This run uses the ASAP7 PDK with modified .lib files. The gates' delay, capacitance and power values were changed, so the results differ from those of the original ASAP7. The other PDK files (.lef, .gds, wire RC) are unchanged.

**config.mk**
```make
export PLATFORM = asap7
export DESIGN_NAME = gcd_requester
export DESIGN_NICKNAME = d
export VERILOG_FILES = /design/src/rtl/gcd_requester.sv
export SDC_FILE = /design/constraint.sdc
export NUM_CORES = 1
export LEC_CHECK = 0
export BC_NLDM_LIB_FILES = /design/modified/asap7sc7p5t_AO_RVT_FF_nldm_211120.lib /design/modified/asap7sc7p5t_INVBUF_RVT_FF_nldm_220122.lib /design/modified/asap7sc7p5t_OA_RVT_FF_nldm_211120.lib /design/modified/asap7sc7p5t_SIMPLE_RVT_FF_nldm_211120.lib /design/modified/asap7sc7p5t_SEQ_RVT_FF_nldm_220123.lib
export BUFFER_PORTS_ARGS = -buffer_cell BUFx2_ASAP7_75t_R
export CORE_ASPECT_RATIO = 1.2
export CORE_MARGIN = 0.75
export CORE_UTILIZATION = 40
export CORNER = BC
export DETAILED_ROUTE_END_ITERATION = 8
export GPL_ROUTABILITY_DRIVEN = 0
export SKIP_LAST_GASP = 1
export SLEW_MARGIN = 15
export SYNTH_ARGS = -nofsm -noshare
export SYNTH_HDL_FRONTEND = slang
export SYNTH_SLANG_ARGS = --single-unit
```
**constraint.sdc**
```tcl
# times in ps, capacitances in fF
create_clock -name clk -period 530 [get_ports clk]
set_input_delay 106 -clock clk [delete_from_list [all_inputs] [get_ports clk]]
set_output_delay 106 -clock clk [all_outputs]
set_load 2 [all_outputs]
```
**src/rtl/gcd_requester.sv**
```systemverilog
// Client-side driver for the GCD engine: accepts operand pairs, runs one engine
// operation at a time and returns the result with the operands echoed back.
module gcd_requester #(
  parameter int W       = 16,
  parameter int CNT_W   = 16,
  parameter int LAT_W   = 16,
  parameter int TIMEOUT = 0
) (
  input  logic             clk,
  input  logic             reset,
  input  logic             req_valid,
  output logic             req_ready,
  input  logic [W-1:0]     req_a,
  input  logic [W-1:0]     req_b,
  input  logic             gcd_idle,
  output logic             gcd_input_available,
  output logic [W-1:0]     gcd_operand_A,
  output logic [W-1:0]     gcd_operand_B,
  input  logic             gcd_result_rdy,
  input  logic [W-1:0]     gcd_result_data,
  output logic             gcd_result_taken,
  output logic             rsp_valid,
  input  logic             rsp_ready,
  output logic [W-1:0]     rsp_data,
  output logic [W-1:0]     rsp_a,
  output logic [W-1:0]     rsp_b,
  output logic             busy,
  output logic [CNT_W-1:0] done_count,
  output logic [LAT_W-1:0] last_latency,
  output logic             timeout_err
);

  typedef enum logic [1:0] {
    IDLE     = 2'd0,
    ISSUE    = 2'd1,
    WAIT_RES = 2'd2,
    RESP     = 2'd3
  } state_t;

  localparam logic [LAT_W-1:0] LAT_MAX = {LAT_W{1'b1}};
  localparam logic [LAT_W-1:0] LAT_ONE = LAT_W'(1);
  localparam logic [CNT_W-1:0] CNT_ONE = CNT_W'(1);
  localparam bit               WD_EN   = (TIMEOUT > 0);
  localparam logic [31:0]      WD_LAST = WD_EN ? 32'(TIMEOUT - 1) : 32'd0;

  state_t           r_state;
  logic [W-1:0]     r_op_a;
  logic [W-1:0]     r_op_b;
  logic [W-1:0]     r_rsp_data;
  logic [W-1:0]     r_rsp_a;
  logic [W-1:0]     r_rsp_b;
  logic             r_req_ready;
  logic             r_busy;
  logic             r_rsp_valid;
  logic [CNT_W-1:0] r_done_count;
  logic [LAT_W-1:0] r_lat_cnt;
  logic [LAT_W-1:0] r_last_latency;
  logic [31:0]      r_wd_cnt;
  logic             r_timeout_err;
  logic             w_issue;
  logic             w_take;

  // Engine strobes must be combinational so they coincide with the engine's own idle/rdy.
  assign w_issue = (r_state == ISSUE) && gcd_idle;
  assign w_take  = (r_state == WAIT_RES) && gcd_result_rdy;

  assign req_ready           = r_req_ready;
  assign busy                = r_busy;
  assign rsp_valid           = r_rsp_valid;
  assign rsp_data            = r_rsp_data;
  assign rsp_a               = r_rsp_a;
  assign rsp_b               = r_rsp_b;
  assign gcd_input_available = w_issue;
  assign gcd_result_taken    = w_take;
  assign gcd_operand_A       = r_op_a;
  assign gcd_operand_B       = r_op_b;
  assign done_count          = r_done_count;
  assign last_latency        = r_last_latency;
  assign timeout_err         = r_timeout_err;

  // Request/issue/collect/respond sequencer with registered status flags.
  always_ff @(posedge clk) begin
    if (!reset) begin
      r_state        <= IDLE;
      r_op_a         <= '0;
      r_op_b         <= '0;
      r_rsp_data     <= '0;
      r_rsp_a        <= '0;
      r_rsp_b        <= '0;
      r_req_ready    <= 1'b1;
      r_busy         <= 1'b0;
      r_rsp_valid    <= 1'b0;
      r_done_count   <= '0;
      r_lat_cnt      <= '0;
      r_last_latency <= '0;
      r_wd_cnt       <= 32'd0;
      r_timeout_err  <= 1'b0;
    end else begin
      case (r_state)
        IDLE: begin
          if (req_valid && r_req_ready) begin
            r_op_a      <= req_a;
            r_op_b      <= req_b;
            r_req_ready <= 1'b0;
            r_busy      <= 1'b1;
            r_state     <= ISSUE;
          end
        end
        ISSUE: begin
          if (w_issue) begin
            r_lat_cnt <= LAT_ONE;
            r_wd_cnt  <= 32'd0;
            r_state   <= WAIT_RES;
          end
        end
        WAIT_RES: begin
          if (w_take) begin
            r_rsp_data     <= gcd_result_data;
            r_rsp_a        <= r_op_a;
            r_rsp_b        <= r_op_b;
            r_last_latency <= r_lat_cnt;
            r_rsp_valid    <= 1'b1;
            r_state        <= RESP;
          end else begin
            if (r_lat_cnt != LAT_MAX) begin
              r_lat_cnt <= r_lat_cnt + LAT_ONE;
            end
            // Watchdog only flags; the operation keeps waiting for a late result.
            if (WD_EN) begin
              if (r_wd_cnt >= WD_LAST) begin
                r_timeout_err <= 1'b1;
              end
              if (r_wd_cnt < WD_LAST) begin
                r_wd_cnt <= r_wd_cnt + 32'd1;
              end
            end
          end
        end
        RESP: begin
          if (rsp_ready) begin
            r_done_count <= r_done_count + CNT_ONE;
            r_rsp_valid  <= 1'b0;
            r_req_ready  <= 1'b1;
            r_busy       <= 1'b0;
            r_state      <= IDLE;
          end
        end
        default: begin
          r_rsp_valid <= 1'b0;
          r_req_ready <= 1'b1;
          r_busy      <= 1'b0;
          r_state     <= IDLE;
        end
      endcase
    end
  end

endmodule

```
**asap7_excerpts/config.mk**
```make
# Excerpt of asap7/config.mk
# The design's config.mk overrides what is set with ?=.
export DONT_USE_CELLS          = *x1p*_ASAP7* *xp*_ASAP7*
export DONT_USE_CELLS          += SDF* ICG*
export MIN_ROUTING_LAYER       ?= M2
export MIN_CLK_ROUTING_LAYER   ?= M4
export MAX_ROUTING_LAYER       ?= M7
```
**asap7_excerpts/tech.lef**
```lef
# Excerpt of asap7/lef/asap7_tech_1x_201209.lef
LAYER M2
  TYPE ROUTING ;
  DIRECTION HORIZONTAL ;
  WIDTH 0.018 ;
  PITCH 0.045 0.036 ;
END M2
LAYER M3
  TYPE ROUTING ;
  DIRECTION VERTICAL ;
  PITCH 0.036 ;
  WIDTH 0.018 ;
END M3
LAYER M4
  TYPE ROUTING ;
  DIRECTION HORIZONTAL ;
  PITCH 0.048 ;
  WIDTH 0.024 ;
END M4
LAYER M5
  TYPE ROUTING ;
  DIRECTION VERTICAL ;
  PITCH 0.048 ;
  WIDTH 0.024 ;
END M5
LAYER M6
  TYPE ROUTING ;
  DIRECTION HORIZONTAL ;
  PITCH 0.064 ;
  WIDTH 0.032 ;
END M6
LAYER M7
  TYPE ROUTING ;
  DIRECTION VERTICAL ;
  PITCH 0.064 ;
  WIDTH 0.032 ;
  TYPE ROUTING ;
  DIRECTION VERTICAL ;
END M7
# Excerpt of asap7/lef/asap7sc7p5t_28_R_1x_220121a.lef
SITE asap7sc7p5t
  CLASS CORE ;
  SIZE 0.054 BY 0.270 ;
END asap7sc7p5t
```
**asap7_excerpts/setRC.tcl**
```tcl
# Excerpt of asap7/setRC.tcl
# kohm/um and fF/um, for estimates until the routed wires are extracted.
set_layer_rc -layer M2 -resistance 4.62311E-02 -capacitance 1.84542E-01
set_layer_rc -layer M3 -resistance 3.63251E-02 -capacitance 1.53955E-01
set_layer_rc -layer M4 -resistance 2.03083E-02 -capacitance 1.89434E-01
set_layer_rc -layer M5 -resistance 1.93005E-02 -capacitance 1.71593E-01
set_layer_rc -layer M6 -resistance 1.18619E-02 -capacitance 1.76146E-01
set_layer_rc -layer M7 -resistance 1.25311E-02 -capacitance 1.47030E-01
set_wire_rc -signal -resistance 3.23151E-02 -capacitance 1.73323E-01
set_wire_rc -clock -resistance 5.13971E-02 -capacitance 1.44549E-01
```
**asap7_excerpts/modified/cells.lib**
```liberty
/* modified .lib: these are not the original PDK's values */
/* Excerpt of the modified library that the flow read. It holds, for a selection of cell families,
   the type with the most instances after synthesis (run 1). It also covers part of the worst setup
   path after synthesis (run 1). Delay tables are given for some arcs of that path, cut to the rows
   and columns near its slews and loads. The other tables are samples, cut to their first index
   points. All files have the units and conditions of the first. Everything else is left out. */
/* /design/modified/asap7sc7p5t_AO_RVT_FF_nldm_211120.lib (modified) */
library (asap7sc7p5t_AO_RVT_FF_nldm_211120) {
  delay_model : table_lookup;
  capacitive_load_unit (1,ff);
  leakage_power_unit : "1pW";
  time_unit : "1ps";
  voltage_unit : "1V";
  input_threshold_pct_fall : 50;
  input_threshold_pct_rise : 50;
  nom_voltage : 0.77;
  output_threshold_pct_fall : 50;
  output_threshold_pct_rise : 50;
  slew_lower_threshold_pct_fall : 10;
  slew_lower_threshold_pct_rise : 10;
  slew_upper_threshold_pct_fall : 90;
  slew_upper_threshold_pct_rise : 90;
  lu_table_template (delay_template_7x7_x1) {
    variable_1 : input_net_transition;
    variable_2 : total_output_net_capacitance;
  }
  cell (AO21x1_ASAP7_75t_R) {
    area : 0.08748;
    leakage_power () {
      value : 186.994;
    }
    pin (Y) {
      direction : output;
      function : "(A1 * A2) + (B)";
      timing () {
        related_pin : "A1";
        timing_sense : positive_unate;
        timing_type : combinational;
        cell_rise (delay_template_7x7_x1) {
          index_1 ("5, 10");
          index_2 ("0.72, 1.44, 2.88");
          values ( \
            "11.075, 13.118, 16.7775", \
            "11.8635, 13.91, 17.5646" \
          );
        }
      }
    }
    pin (A1) {
      direction : input;
      capacitance : 0.911412;
    }
    pin (A2) {
      direction : input;
      capacitance : 0.932234;
    }
    pin (B) {
      direction : input;
      capacitance : 0.932661;
    }
  }
}
/* /design/modified/asap7sc7p5t_INVBUF_RVT_FF_nldm_220122.lib (modified) */
library (asap7sc7p5t_INVBUF_RVT_FF_nldm_211120) {
  lu_table_template (delay_template_7x7_x1) {
    variable_1 : input_net_transition;
    variable_2 : total_output_net_capacitance;
  }
  power_lut_template (power_template_7x7_x1) {
    variable_1 : input_transition_time;
    variable_2 : total_output_net_capacitance;
  }
  cell (BUFx2_ASAP7_75t_R) {
    area : 0.0729;
    leakage_power () {
      value : 207.009;
    }
    pin (Y) {
      direction : output;
      function : "A";
      timing () {
        related_pin : "A";
        timing_sense : positive_unate;
        timing_type : combinational;
        cell_rise (delay_template_7x7_x1) {
          index_1 ("20, 40, 80, 160");
          index_2 ("2.88, 5.76, 11.52, 23.04");
          values ( \
            "16.2962, 19.7345, 26.2508, 39.0704", \
            "19.4746, 22.9242, 29.5026, 42.3279", \
            "23.6053, 27.1355, 33.6653, 46.5686", \
            "28.8943, 32.598, 39.1227, 51.9406" \
          );
        }
        cell_fall (delay_template_7x7_x1) {
          index_1 ("5, 10");
          index_2 ("1.44, 2.88, 5.76, 11.52");
          values ( \
            "11.2519, 13.1086, 16.3136, 22.1449", \
            "12.6277, 14.4859, 17.6663, 23.4958" \
          );
        }
      }
    }
    pin (A) {
      direction : input;
      capacitance : 0.634746;
    }
  }
  cell (INVx1_ASAP7_75t_R) {
    area : 0.04374;
    leakage_power () {
      value : 46.9673;
    }
    pin (Y) {
      direction : output;
      function : "!A";
      timing () {
        related_pin : "A";
        timing_sense : negative_unate;
        timing_type : combinational;
        cell_rise (delay_template_7x7_x1) {
          index_1 ("5, 10, 20");
          index_2 ("5.76, 11.52, 23.04");
          values ( \
            "22.3835, 40.6693, 77.2099", \
            "24.4272, 42.6761, 79.1113", \
            "28.6503, 46.8412, 83.1914" \
          );
        }
        cell_fall (delay_template_7x7_x1) {
          index_1 ("5, 10");
          index_2 ("0.72, 1.44, 2.88");
          values ( \
            "5.67921, 7.71834, 11.7725", \
            "7.15162, 9.60342, 13.7573" \
          );
        }
      }
      internal_power () {
        related_pin : "A";
        rise_power (power_template_7x7_x1) {
          index_1 ("5, 10");
          index_2 ("0.72, 1.44, 2.88");
          values ( \
            "0.193581, 0.199371, 0.204121", \
            "0.186386, 0.18987, 0.193397" \
          );
        }
      }
    }
    pin (A) {
      direction : input;
      capacitance : 0.991388;
    }
  }
}
/* /design/modified/asap7sc7p5t_OA_RVT_FF_nldm_211120.lib (modified) */
library (asap7sc7p5t_OA_RVT_FF_nldm_211120) {
  lu_table_template (delay_template_7x7_x1) {
    variable_1 : input_net_transition;
    variable_2 : total_output_net_capacitance;
  }
  power_lut_template (power_template_7x7_x1) {
    variable_1 : input_transition_time;
    variable_2 : total_output_net_capacitance;
  }
  cell (OA211x2_ASAP7_75t_R) {
    area : 0.11664;
    leakage_power () {
      value : 176.891;
    }
    pin (Y) {
      direction : output;
      function : "(A1 * B * C) + (A2 * B * C)";
      timing () {
        related_pin : "A1";
        timing_sense : positive_unate;
        timing_type : combinational;
        cell_rise (delay_template_7x7_x1) {
          index_1 ("5, 10, 20");
          index_2 ("1.44, 2.88, 5.76");
          values ( \
            "25.5539, 29.3614, 35.65", \
            "27.4279, 31.1091, 37.4279", \
            "31.036, 34.8066, 41.1016" \
          );
        }
      }
      internal_power () {
        related_pin : "C";
        when : "(!A1 * A2 * B)";
        rise_power (power_template_7x7_x1) {
          index_1 ("5, 10, 20");
          index_2 ("1.44, 2.88, 5.76");
          values ( \
            "0.384575, 0.394628, 0.410102", \
            "0.381009, 0.390722, 0.406329", \
            "0.376582, 0.384788, 0.389574" \
          );
        }
      }
    }
    pin (A1) {
      direction : input;
      capacitance : 0.606106;
    }
    pin (A2) {
      direction : input;
      capacitance : 0.638869;
    }
    pin (B) {
      direction : input;
      capacitance : 0.489459;
    }
    pin (C) {
      direction : input;
      capacitance : 0.500932;
    }
  }
}
/* /design/modified/asap7sc7p5t_SIMPLE_RVT_FF_nldm_211120.lib (modified) */
library (asap7sc7p5t_SIMPLE_RVT_FF_nldm_250407) {
  lu_table_template (delay_template_7x7) {
    variable_1 : input_net_transition;
    variable_2 : total_output_net_capacitance;
  }
  cell (AND3x1_ASAP7_75t_R) {
    area : 0.08748;
    cell_leakage_power : 89.6304;
    leakage_power () {
      value : 89.6304;
    }
    pin (Y) {
      direction : output;
      function : "(A * B * C)";
      timing () {
        related_pin : "A";
        timing_sense : positive_unate;
        timing_type : combinational;
        cell_rise (delay_template_7x7) {
          index_1 ("5, 10");
          index_2 ("0.72, 1.44");
          values ( \
            "14.912, 17.3356", \
            "16.1008, 18.5109" \
          );
        }
      }
    }
    pin (A) {
      direction : input;
      capacitance : 0.685988;
    }
    pin (B) {
      direction : input;
      capacitance : 0.643069;
    }
    pin (C) {
      direction : input;
      capacitance : 0.677688;
    }
  }
  cell (NAND2x1_ASAP7_75t_R) {
    area : 0.08748;
    cell_leakage_power : 142.394;
    leakage_power () {
      value : 142.394;
    }
    pin (Y) {
      direction : output;
      function : "(!A) + (!B)";
      timing () {
        related_pin : "A";
        timing_sense : negative_unate;
        timing_type : combinational;
        cell_rise (delay_template_7x7) {
          index_1 ("5, 10");
          index_2 ("0.72, 1.44");
          values ( \
            "5.9713, 7.51304", \
            "7.23336, 8.78431" \
          );
        }
      }
    }
    pin (A) {
      direction : input;
      capacitance : 1.57531;
    }
    pin (B) {
      direction : input;
      capacitance : 1.5776;
    }
  }
  cell (NOR2x1_ASAP7_75t_R) {
    area : 0.08748;
    cell_leakage_power : 108.719;
    leakage_power () {
      value : 108.719;
    }
    pin (Y) {
      direction : output;
      function : "(!A * !B)";
      timing () {
        related_pin : "A";
        timing_sense : negative_unate;
        timing_type : combinational;
        cell_rise (delay_template_7x7) {
          index_1 ("5, 10, 20");
          index_2 ("0.72, 1.44, 2.88");
          values ( \
            "6.86443, 8.7756, 12.5136", \
            "8.09743, 10.0696, 13.8263", \
            "9.68593, 12.0373, 16.2116" \
          );
        }
      }
    }
    pin (A) {
      direction : input;
      capacitance : 1.44896;
    }
    pin (B) {
      direction : input;
      capacitance : 1.46857;
    }
  }
  cell (OR2x2_ASAP7_75t_R) {
    area : 0.08748;
    cell_leakage_power : 150.587;
    leakage_power () {
      value : 150.587;
    }
    pin (Y) {
      direction : output;
      function : "(A) + (B)";
    }
    pin (A) {
      direction : input;
      capacitance : 0.803767;
    }
    pin (B) {
      direction : input;
      capacitance : 0.800859;
    }
  }
  cell (OR3x1_ASAP7_75t_R) {
    area : 0.08748;
    pin (Y) {
      direction : output;
      function : "(A) + (B) + (C)";
      timing () {
        related_pin : "C";
        timing_sense : positive_unate;
        timing_type : combinational;
        cell_fall (delay_template_7x7) {
          index_1 ("5, 10, 20");
          index_2 ("0.72, 1.44");
          values ( \
            "18.5632, 20.9763", \
            "19.3945, 21.8067", \
            "20.9951, 23.3961" \
          );
        }
      }
    }
    pin (A) {
      direction : input;
      capacitance : 0.915173;
    }
    pin (B) {
      direction : input;
      capacitance : 0.858462;
    }
    pin (C) {
      direction : input;
      capacitance : 0.904775;
    }
  }
  cell (TIELOx1_ASAP7_75t_R) {
    area : 0.04374;
    cell_leakage_power : 2.61614;
    leakage_power () {
      value : 2.61614;
    }
    pin (L) {
      direction : output;
      function : "0";
    }
  }
  cell (XNOR2x2_ASAP7_75t_R) {
    area : 0.16038;
    cell_leakage_power : 302.555;
    leakage_power () {
      value : 302.555;
    }
    pin (Y) {
      direction : output;
      function : "(A * B) + (!A * !B)";
      timing () {
        related_pin : "A";
        timing_sense : non_unate;
        timing_type : combinational;
        cell_rise (delay_template_7x7) {
          index_1 ("5, 10, 20");
          index_2 ("1.44, 2.88, 5.76");
          values ( \
            "23.4309, 25.9931, 30.5931", \
            "24.7365, 27.3048, 31.9001", \
            "27.0216, 29.5866, 34.1938" \
          );
        }
      }
    }
    pin (A) {
      direction : input;
      capacitance : 1.26622;
    }
    pin (B) {
      direction : input;
      capacitance : 1.18678;
    }
  }
}
/* /design/modified/asap7sc7p5t_SEQ_RVT_FF_nldm_220123.lib (modified) */
library (asap7sc7p5t_SEQ_RVT_FF_nldm_220123) {
  lu_table_template (delay_template_7x7) {
    variable_1 : input_net_transition;
    variable_2 : total_output_net_capacitance;
  }
  power_lut_template (passive_power_template_7x1) {
    variable_1 : input_transition_time;
  }
  cell (DFFHQNx1_ASAP7_75t_R) {
    area : 0.2916;
    leakage_power () {
      value : 334.55;
    }
    pin (QN) {
      direction : output;
      function : "IQN";
      timing () {
        related_pin : "CLK";
        timing_sense : non_unate;
        timing_type : rising_edge;
        cell_rise (delay_template_7x7) {
          index_1 ("5, 10, 20");
          index_2 ("0.72, 1.44, 2.88");
          values ( \
            "34.7675, 38.1988, 43.8089", \
            "36.3876, 39.7779, 45.3944", \
            "39.0285, 42.4618, 48.0708" \
          );
        }
      }
    }
    pin (CLK) {
      direction : input;
      capacitance : 0.568991;
      internal_power () {
        when : "(!D * !QN)";
        fall_power (passive_power_template_7x1) {
          index_1 ("5, 10, 20");
          values ( \
            "1.32119, 1.31052, 1.30103" \
          );
        }
      }
    }
    pin (D) {
      direction : input;
      capacitance : 0.677272;
    }
    ff (IQN,IQNN) {
      clocked_on : "CLK";
      next_state : "!D";
    }
  }
}
```
# results with the modified .lib
# [Word-level counts from Yosys, hierarchy flattened]
# Cells that the tools add are included.
[totals] reg_bits=133 latch_bits=0 ram_bits=0 mem_bits_ro=0 inputBits=54 out_inout_bits=118 elab_cells=55 memories=0
[op_classes] n_addsub=2 mul=0 div_mod_pow=0 n_lt_le_gt_ge=0 eq_ne=10 shifts=0 muxes=17 n_bitwise=0 reduce_logical=14
[op_table] cell="2-to-1 mux 16 bit" n=3
[op_table] cell="adder 16 x 1 -> 16 bit, second input constant" n=2
[op_table] cell="case mux 16 bit (2 select lines)" n=1
[op_table] cell="inequality test 16 bit, second input constant" n=1
[op_table] cell="inequality test 2 bit, second input constant" n=5
[op_table] cell="2-to-1 mux 2 bit" n=4
[op_table] cell="case mux 2 bit (4 select lines)" n=1
[op_table] cell="AND reduction 4 bit" n=2
[op_table] cell="case mux 1 bit (2 select lines)" n=3
[op_table] cell="AND reduction 2 bit" n=3
[op_table] cell="AND reduction 3 bit" n=2
[op_table] cell="nonzero test 2 bit" n=3
[op_table] cell="2-to-1 mux 1 bit" n=5
[op_table] cell="== test 2 bit, second input constant" n=2
[op_table] cell="logical AND 1 bit" n=3
[op_table] cell="== test 2 x 1 -> 1 bit, second input constant" n=1
[op_table] cell="zero test 2 bit" n=1
[op_table] cell="inequality test 2 x 1 -> 1 bit, second input constant" n=1

# [Logic depth before layout (Yosys ltp)]
# Gate-level depths: netlist (run 1).
[depth] ltp_word=4 depth_mapped=8 ltp_nobuf=5

# [Least setup slack after synthesis (run 1)]
# No wires, ideal clock.
[synth_path] path_kind="input -> output" start="in gcd_result_rdy" end="out gcd_result_taken" t_arrival_ps=208.2 required_time_ps=424.0 setup_slack_ps=215.8 path_stages=5 n_path_buf=2 cell_sequence="INVx1 -> OR3x1 -> BUFx2 -> INVx1 -> BUFx2"
[synth_between] elab_chain_len=1
[synth_rtl] item="from (decl)" line_no="19" text="input logic gcd_result_rdy,"
[synth_rtl] item="logical AND 1 bit" line_no="65" text="assign w_take = (r_state == WAIT_RES) && gcd_result_rdy;"
[synth_rtl] item="to (decl)" line_no="21" text="output logic gcd_result_taken,"
# Every way passes these cells.

# [Final worst setup path (run 1)]
[layout_path] start="reg r_state[0]" end="out gcd_result_taken"
[layout_between] elab_chain_len=2
[layout_rtl] item="from (decl)" line_no="46" text="state_t r_state;"
[layout_rtl] item="from (signal assigned)" line_no="84" text="r_state <= IDLE;"
[layout_rtl] item="from (signal assigned)" line_no="106" text="r_state <= ISSUE;"
[layout_rtl] item="from (signal assigned)" line_no="113" text="r_state <= WAIT_RES;"
[layout_rtl] item="== test 2 bit" line_no="65"
[layout_rtl] item="logical AND 1 bit" line_no="65"
# Every way passes these cells.

# [Use of the excerpt's cells after synthesis (run 1)]
[synth_cell_usage] lib_cell="INVx1" n=138 total_area_um2=6.036
[synth_cell_usage] lib_cell="DFFHQNx1" n=133 total_area_um2=38.783
[synth_cell_usage] lib_cell="OA211x2" n=102 total_area_um2=11.897
[synth_cell_usage] lib_cell="NAND2x1" n=61 total_area_um2=5.336
[synth_cell_usage] lib_cell="OR2x2" n=53 total_area_um2=4.636
[synth_cell_usage] lib_cell="BUFx2" n=43 total_area_um2=3.135
[synth_cell_usage] lib_cell="AND3x1" n=20 total_area_um2=1.750
[synth_cell_usage] lib_cell="OR3x1" n=11 total_area_um2=0.962
[synth_cell_usage] lib_cell="AO21x1" n=8 total_area_um2=0.700
[synth_cell_usage] lib_cell="NOR2x1" n=6 total_area_um2=0.525
[synth_cell_usage] lib_cell="XNOR2x2" n=4 total_area_um2=0.642
[synth_cell_usage] lib_cell="TIELOx1" n=1 total_area_um2=0.044
[synth_cell_usage] lib_cell="other types (19)" n=70 total_area_um2=7.888
[synth_cell_usage] lib_cell="total" n=650 total_area_um2=82.333

# [Slew, load and delay along the worst setup path after synthesis (run 1)]
# No wires, ideal clock.
[synth_launch] path_kind="input -> output" port_arrival_ps=106.0
[synth_arcs] lib_cell="INVx1" arc="A to Y" edges="rise to fall" input_transition_ps=0.0 load_fF=2.84 arc_delay_ps=9.7
[synth_arcs] lib_cell="OR3x1" arc="C to Y" edges="fall to fall" input_transition_ps=17.7 load_fF=0.63 arc_delay_ps=20.3
[synth_arcs] lib_cell="BUFx2" arc="A to Y" edges="fall to fall" input_transition_ps=8.2 load_fF=3.53 arc_delay_ps=14.7
[synth_arcs] lib_cell="INVx1" arc="A to Y" edges="fall to rise" input_transition_ps=10.1 load_fF=7.59 arc_delay_ps=30.3
[synth_arcs] lib_cell="BUFx2" arc="A to Y" edges="rise to rise" input_transition_ps=56.4 load_fF=8.03 arc_delay_ps=27.2
[synth_capture] t_arrival_ps=208.2 required_time_ps=424.0 setup_slack_ps=215.8

# results with the modified .lib
==> impl_metrics.ini, run 1 <==
[cts]
tritoncts = built
clk_latency_ps = 53
cts_max_level = 4
cts_root_buf = BUFx4
cts_setup_buffers = 0
cts_made_buffers = 17
cts_resized = 0
clockBufferDepth = 2
hold_buffers = 0
cts.clk_slew.worst_paths_ps = 10
cts_sinks = 133

[setup_path]
crit_end = gcd_result_taken
crit_path_cell_trace = INVx1 -> OR3x2 -> INVx3 -> BUFx2
rrSetupSlack_ps = 189
worstSetupPathType = reg2out
cp_max_fo = 30
startpoint = r_state[0]$_SDFFE_PN0P_
start_kind = register
worstPathRequired_ps = 424
ff2ff_path_depth = 5
slowest_delay_ps = 71
crit_family = buffers and inverters
critical_path.slowest_cell = OR3x2
rr_startpoint = r_state[0]$_SDFFE_PN0P_
crit_path_end_kind = output port
cp.arrival_ps = 274
cp_num_buf_inv = 3
crit_cells = 4
timing.rr.end = rsp_data[1]$_SDFFE_PN0P_

[final_layout]
insertedDiodeCount = 0
drive_above_1_share_pct = 48.6
area_growth_syn_to_layout_pct = 20.9
finalInstanceArea_um2 = 99.5
fillerInstances = 1060
nets = 851

[min_path]
min-delay-path-class = reg2reg
hold_depth = 1

[placed_design]
placed_area_um2 = 94.9
dpl.hpwl_um = 1160
port_buffers = 170

[pwr]
pwr-share-clk_pct = 32.2
pwr_density_cell_nw_per_um2 = 14100
swShare_pct = 19.3
p_seq_share_pct = 55.1
p_int_mw = 1.13
p_switching_uw = 270
leakagePower_nw = 131
peakVddDrop_uv = 4030
combPwrFrac_pct = 12.7

[detailed_routing]
wl_per_cell_um = 1.79
dr_total_vias = 5903
vias_per_cell = 6.39
drt_first_pass_iters = 4
ant_nets = 0
drc = 0
finalWirelength_um = 1650
drt_iter0_markers = 115

[timing]
fin_crit_ps = 380
setup_violations = 0
rsz0062_at_grt = no
max_slew_margin_pct = 26.8
fmax_mhz = 2630
final_max_slew_viol_count = 0
hold_viol_final = 0
finClkSkew_ps = 3.73
period_share_pct = 71.7
tightest_slew_ps = 234
fin_tns_setup_ps = 0

[floorplan]
die_x_um = 14.6
die_y_um = 17.2
core-area_um2 = 201
die_area_um2 = 251
start_util_pct = 40.9
rows = 57
pin_count = 172

[run_status]
outcome = completed

[synth]
yosysTopAreaCellShare_pct = 47.1
synth_comb_area_leader = simple AND/OR/NAND/NOR gates
synth-seq-cells = 133
synth_nets = 704
yosysSeqAreaShare_pct = 47.1
syn_area_per_cell_um2 = 0.127
synthTopCellsByArea = DFFHQNx1 47%, OA211x2 14%, INVx1 7.3%
synth_cells = 650
synth_compound_gate_area_share_pct = 19.5
yosys_warnings = 1
synth_area_um2 = 82.3
synth_cell_types = 31
synth-xor-area-share_pct = 0.779
synth_top_area_cell = DFFHQNx1
synth-simple-area-share_pct = 20.9
synthAdderAreaFrac_pct = 0

[grt]
grt.m4_usage_pct = 3.45
grt_pass1_vias = 5775
gr-max-usage-layer = M2
grt_util_m2_pct = 19.0
grt_overflow = 0
grt_max_degree = 89
grt_pass1_wl_um = 2690
track_usage_pct = 8.20
use_m3_pct = 15.2

[job]
max_cap_viol_count = 0
## Yosys cell counts (all sizes together)
library cell / number
AND2: 12
AND3: 20
AND4: 2
AO21: 8
AO22: 1
AO221: 2
AO32: 1
AOI21: 1
AOI211: 1
AOI22: 3
BUF: 46
DFFHQN: 133
INV: 138
NAND2: 61
NOR2: 6
NOR3: 1
OA21: 10
OA211: 102
OA222: 1
OAI21: 7
OAI22: 1
OR2: 54
OR3: 12
OR4: 16
OR5: 6
TIELO: 1
XNOR2: 4
## stage by stage
| stage | cells | setup WS (ps) | util (%) | hold WS [ps] | power [mW] |
|---|---|---|---|---|---|
| 6_report | 924 | 150 | 49.5 | 46.2 | 1.40 |
| 5_1_grt | 924 | 136 | 49.5 | 47.6 | 1.43 |
| 4_1_cts | 924 | 148 | 49.5 | 46.4 | 1.41 |
| 3_5_place_dp | 892 | 185 | 47.2 | 46.0 | 0.968 |
| 3_3_place_gp | 892 | 186 | 47.2 | 45.3 | 0.968 |
| 2_1_floorplan | 650 | 216 | - | 43.8 | 0.920 |
## routing by layer
metal,wire (um),share of wire (%)
M7,0,0
M6,0,0
M5,69,4.2
M4,164,9.9
M3,742,45
M2,677,41
## power groups by stage
stage | logic, mW | clock network (mW) | registers, mW
after CTS | 0.178 | 0.456 | 0.773
after global routing | 0.184 | 0.468 | 0.773
after detailed placement | 0.177 | 0 | 0.791
after global placement | 0.177 | 0 | 0.791
final | 0.177 | 0.451 | 0.772
after floorplan | 0.132 | 0 | 0.788
## final cells by class
class	count	area, um^2	share of cell area, %
multi-input combinational	332	33.9	34.1
timing repair buffer	174	12.8	12.9
inverter	138	6.07	6.10
tap	114	3.32	3.34
clock buffer	21	3.83	3.85
tie	1	0.0437	0.0440
clock inverter	11	0.744	0.747
sequential	133	38.8	39.0
## cell families (layout without fill, tap and decap cells)
group,Yosys count,after routing
AO/OA/AOI/OAI,138,138
flip-flops,133,133
other,1,1
buffers and inverters,184,344
AND/OR/NAND/NOR,190,190
XOR/XNOR,4,4
## layout by cell type, fill, tap and decap left out, types with 3 or more instances in the layout
| master | n |
|---|---|
| OR3x1 | 10 |
| INVx1 | 137 |
| NOR2x1 | 6 |
| INVx2 | 7 |
| BUFx10 | 16 |
| OR5x1 | 6 |
| AO21x1 | 8 |
| OR4x1 | 14 |
| DFFHQNx1 | 133 |
| AND3x1 | 20 |
| OAI21x1 | 7 |
| AND2x2 | 12 |
| OR2x2 | 53 |
| OA211x2 | 102 |
| NAND2x1 | 61 |
| INVx4 | 3 |
| XNOR2x2 | 4 |
| OA21x2 | 10 |
| BUFx2 | 170 |
| AOI22x1 | 3 |
| BUFx4f | 4 |
| BUFx3 | 3 |
## worst min path at each step
stage	start	endpoint	slack, ps
floorplan	r_lat_cnt[15]$_SDFFE_PN0P_	r_lat_cnt[15]$_SDFFE_PN0P_	44
global placement	r_lat_cnt[2]$_SDFFE_PN0P_	r_lat_cnt[2]$_SDFFE_PN0P_	45
detailed placement	r_lat_cnt[9]$_SDFFE_PN0P_	r_lat_cnt[9]$_SDFFE_PN0P_	46
CTS	r_lat_cnt[9]$_SDFFE_PN0P_	r_lat_cnt[9]$_SDFFE_PN0P_	46
global route	r_lat_cnt[3]$_SDFFE_PN0P_	r_lat_cnt[3]$_SDFFE_PN0P_	48
finish	r_lat_cnt[9]$_SDFFE_PN0P_	r_lat_cnt[9]$_SDFFE_PN0P_	46
## flip-flops by register name, indices dropped and copies added (netlist names)
register,count
gcd_operand_B,16
rsp_a,16
done_count,16
r_lat_cnt,16
rsp_b,16
gcd_operand_A,16
r_state,2
last_latency,16
rsp_data,16
req_ready,1
rsp_valid,1
busy,1
Power figures use the tool's default switching activity.
==> run 2, diff against run 1 <==
Clock period 530 ps to 380 ps, I/O delays scaled along.
# results with the modified .lib
==> impl_metrics.ini, run 2 (synthesis results as in run 1) <==
[run_status]
outcome = completed

[cts]
clk_latency_ps = 53
cts_setup_buffers = 0
cts_root_buf = BUFx4
cts.clk_slew.worst_paths_ps = 11
cts_resized = 0
cts_max_level = 4
clockBufferDepth = 2
cts_made_buffers = 17
cts_sinks = 133
hold_buffers = 0
tritoncts = built

[setup_path]
crit_path_cell_trace = INVx1 -> OR3x2 -> INVx3 -> BUFx2
rr_startpoint = r_lat_cnt[0]$_SDFFE_PN0P_
cp.arrival_ps = 246
startpoint = r_state[0]$_SDFFE_PN0P_
worstSetupPathType = reg2out
crit_path_end_kind = output port
cp_num_buf_inv = 3
slowest_delay_ps = 65
critical_path.slowest_cell = DFFHQNx1
worstPathRequired_ps = 304
cp_max_fo = 21
crit_family = buffers and inverters
start_kind = register

[grt]
grt_overflow = 0
grt_pass1_vias = 5641
grt_max_degree = 59
grt_pass1_wl_um = 2670
track_usage_pct = 8.22

[timing]
period_share_pct = 84.6
finClkSkew_ps = 4.01
hold_viol_final = 0
tightest_slew_ps = 102
fin_tns_setup_ps = 0
setup_slack_ps = 58.4
rsz0062_at_grt = no
setup_violations = 0
max_slew_margin_pct = 68.1
final_max_slew_viol_count = 0
fmax_mhz = 3110
fin_crit_ps = 322

[floorplan]
core-area_um2 = 201
die_x_um = 14.6
rows = 57
pin_count = 172
die_y_um = 17.2
die_area_um2 = 251
start_util_pct = 40.9

[pwr]
peakVddDrop_uv = 5210
swShare_pct = 20.1
pwr-share-clk_pct = 32.3
leakagePower_nw = 132
p_switching_uw = 392
p_seq_share_pct = 55.1
p_int_mw = 1.56
pwr_density_cell_nw_per_um2 = 19500
combPwrFrac_pct = 12.5

[detailed_routing]
drt_first_pass_iters = 4
finalWirelength_um = 1680
vias_per_cell = 6.45
dr_total_vias = 5985
drc = 0
drt_iter0_markers = 132
ant_nets = 0
wl_per_cell_um = 1.81

[final_layout]
fillerInstances = 1111
nets = 855
final_common_cell = BUFx2
layout_common_cells = 171 x BUFx2, 137 x INVx1, 133 x DFFHQNx1
seq_area_um2 = 38.8
finalInstanceArea_um2 = 99.8
stdcell_count = 928
area_growth_syn_to_layout_pct = 21.3
multi_input_area_um2 = 33.9
drive_above_1_share_pct = 48.9
insertedDiodeCount = 0

[placed_design]
dp_cells = 896
placed_area_um2 = 95.3
dpl.hpwl_um = 1210
port_buffers = 170
post-place-ws_ps = 83.7

[job]
max_cap_viol_count = 0

[min_path]
min-delay-path-class = reg2reg
hold_start = r_lat_cnt[9]$_SDFFE_PN0P_
## run 2: changes by cell type in the layout (fill, tap and decap cells not counted)
cell and delta:
BUFx3 +4, BUFx4f -3, INVx2 -3, INVx4 +3, BUFx2 +1, INVx3 +1
INVx5 +1
## run 2: power groups by stage
stage | sequential [mW] | clock, mW | combinational, mW
after floorplan | 1.10 | 0 | 0.185
after global placement | 1.10 | 0 | 0.244
after detailed placement | 1.10 | 0 | 0.245
after CTS | 1.08 | 0.637 | 0.246
after global routing | 1.08 | 0.656 | 0.254
final | 1.08 | 0.630 | 0.245
## run 2: final timing paths
path                                                  end  slack (ps)  depth (start not counted)
worst max-delay path                     gcd_result_taken          58                          4
worst min-delay path            r_lat_cnt[9]$_SDFFE_PN0P_          46                          1
worst max register to register  r_lat_cnt[5]$_SDFFE_PN0P_          87                          6
worst min register to register  r_lat_cnt[9]$_SDFFE_PN0P_          46                          1
## run 2: through the flow
step,hold slack [ps],power [mW],utilization (%)
CTS,46.7,1.96,49.6
global placement,45.6,1.35,47.4
global route,48.7,1.99,49.6
detailed placement,46.4,1.35,47.4
floorplan,43.8,1.28,-
finish,46.3,1.95,49.6
## run 2: layout make-up
type                    instances  share of cell area (%)
tie cells                       1                  0.0438
multi-input cells             332                    34.0
clock inverters                13                    1.01
inverters                     138                    6.07
flip-flops and latches        133                    38.8
repair buffers                178                    13.2
well taps                     114                    3.33
clock buffers                  19                    3.56
## run 2: metal layers
layer / up-vias / wire, um / global-route usage [%]
M1: 2419 / - / -
M2: 3147 / 702 / 19.2
M3: 322 / 756 / 15.1
M4: 97 / 150 / 3.34
M5: 0 / 71 / 3.01
M6: 0 / 0 / 0
M7: - / 0 / 0
==> run 3, diff against run 2 <==
Settings changed: ABC_AREA from default to 1, PLACE_DENSITY from default to 0.66.
Clock period 380 ps to 260 ps, I/O delays scaled along.
# results with the modified .lib
==> impl_metrics.ini, run 3 <==
[floorplan]
die_x_um = 15.0
die_y_um = 17.8
pin_count = 172
start_util_pct = 41.0
core-area_um2 = 215
rows = 59
die_area_um2 = 267

[timing]
finClkSkew_ps = 6.00
setup_violations = 0
max_slew_margin_pct = 72.9
rsz0062_at_grt = no
final_max_slew_viol_count = 0
tightest_slew_ps = 86.6
hold_viol_final = 0
fmax_mhz = 4000
fin_tns_setup_ps = 0
fin_crit_ps = 250
period_share_pct = 96.2

[placed_design]
port_buffers = 170
dpl.hpwl_um = 1290

[pwr]
pwr_density_cell_nw_per_um2 = 31400
peakVddDrop_uv = 7270
leakagePower_nw = 138
p_total_mw = 3.35

[detailed_routing]
wl_per_cell_um = 1.78
m4_length_um = 140
dr_total_vias = 6253
finalWirelength_um = 1790
drt_first_pass_iters = 4
drt_iter0_markers = 157
dr_wl_m3_um = 857
vias_per_cell = 6.25
ant_nets = 0
drt-m2-wl_um = 721
drc = 0

[grt]
grt_pass1_vias = 5855
grt_overflow = 0
grt_max_degree = 66
grt_pass1_wl_um = 2850
track_usage_pct = 8.19

[setup_path]
cp_num_buf_inv = 2
worstSetupPathType = reg2out
cp_max_fo = 65
rr_startpoint = r_lat_cnt[3]$_SDFFE_PN0P_
crit_family = flip-flops
cp.arrival_ps = 198
startpoint = r_state[0]$_SDFFE_PN0P_
slowest_delay_ps = 59
crit_path_cell_trace = AND3x2 -> BUFx6f -> BUFx2
crit_path_end_kind = output port
start_kind = register
worstPathRequired_ps = 208
critical_path.slowest_cell = DFFHQNx2

[final_layout]
multi_input_area_um2 = 39.2
insertedDiodeCount = 0
fillerInstances = 1170
seq_area_um2 = 38.8
nets = 924
drive_above_1_share_pct = 50.6
area_growth_syn_to_layout_pct = 20.8
layout_common_cells = 193 x OA21x2, 171 x BUFx2, 140 x INVx1
final_common_cell = OA21x2

[synth]
synth_cell_types = 34
synth_area_um2 = 88.1
yosysTopAreaCellShare_pct = 44.0
synthTopCellsByArea = DFFHQNx1 44%, OA21x2 22%, INVx1 7.0%
synth-seq-cells = 133
synth_flop_cell = DFFHQNx1
synth_cells = 706
synth_nets = 760
synth_top_cells_by_count = 193 x OA21x2, 140 x INVx1, 133 x DFFHQNx1
yosys_warnings = 1
syn_area_per_cell_um2 = 0.125
synth-async-reset-ratio_pct = 0
synth_top_area_cell = DFFHQNx1
yosysSeqAreaShare_pct = 44.0
synth_most_common_cell = OA21x2

[run_status]
outcome = completed

[cts]
cts.clk_slew.worst_paths_ps = 11
clk_latency_ps = 56
cts_sinks = 133
tritoncts = built
cts_root_buf = BUFx4
clockBufferDepth = 2
cts_made_buffers = 17
hold_buffers = 0
cts_max_level = 4

[job]
max_cap_viol_count = 0

[min_path]
min-delay-path-class = in2reg
hold_start = gcd_result_rdy
==> run 3: repair_timing <==
item,CTS,global route
endpoints found under the hold margin,0,0
endpoints found under the setup margin,1,0
setup buffers,1,0
resized for setup,2,0
==> run 3: area by class of cell <==
class,count,area share (%)
clock buffers,18,3.23
flip-flops and latches,133,36.5
inverters,147,6.17
well taps,118,3.23
clock inverters,14,1.00
tie cells,1,0.0411
multi-input cells,385,36.8
repair buffers,185,13.0
==> run 3: cell families (layout without fill, tap and decap cells) <==
group                  Yosys count  in the layout  share of synthesized area [%]
AOI/OAI and AO/OA              247            247                           29.3
buffers and inverters          187            364                           11.5
and+or+nand+nor                138            138                           15.1
DFF                            133            133                           44.0
other                            1              1                         0.0497
==> run 3: final timing paths <==
check / end / slack [ps] / cells past startpoint
min reg2reg: req_ready$_SDFFE_PN1P_ / 43 / 1
max: gcd_result_taken / 10 / 3
min: rsp_valid$_SDFFE_PN0P_ / 12 / 2
max reg2reg: r_lat_cnt[11]$_SDFFE_PN0P_ / 43 / 6
==> run 3: where the power goes <==
group	switching (mW)	leakage (nW)	internal, mW
Clock	0.387	8.79	0.532
Sequential	0.0405	48.4	1.67
Combinational	0.328	80.9	0.388
Total	0.756	138	2.59
==> run 3: per-stage QoR <==
stage                     std cells  utilization [%]  worst slack [ps]  cell area, um^2  hold slack [ps]
after floorplan                 706                -              61.8             88.1             41.9
after detailed placement        968             47.3              39.2              102             43.4
after global routing           1001             49.5             0.668              106             8.29
after global placement          968             47.3              40.3              102             43.0
after CTS                      1001             49.5              8.62              106             11.5
final                          1001             49.5              9.96              106             11.6
==> run 3: per-layer routing <==
layer  up-vias  share of wire, %  global-route usage, %
M1        2561                 -                      -
M2        3284                40                   18.2
M3         303                48                   16.4
M4         105               7.8                   2.95
M5           0               3.6                   2.44
M6           0                 0                      0
M7           -                 0                      0
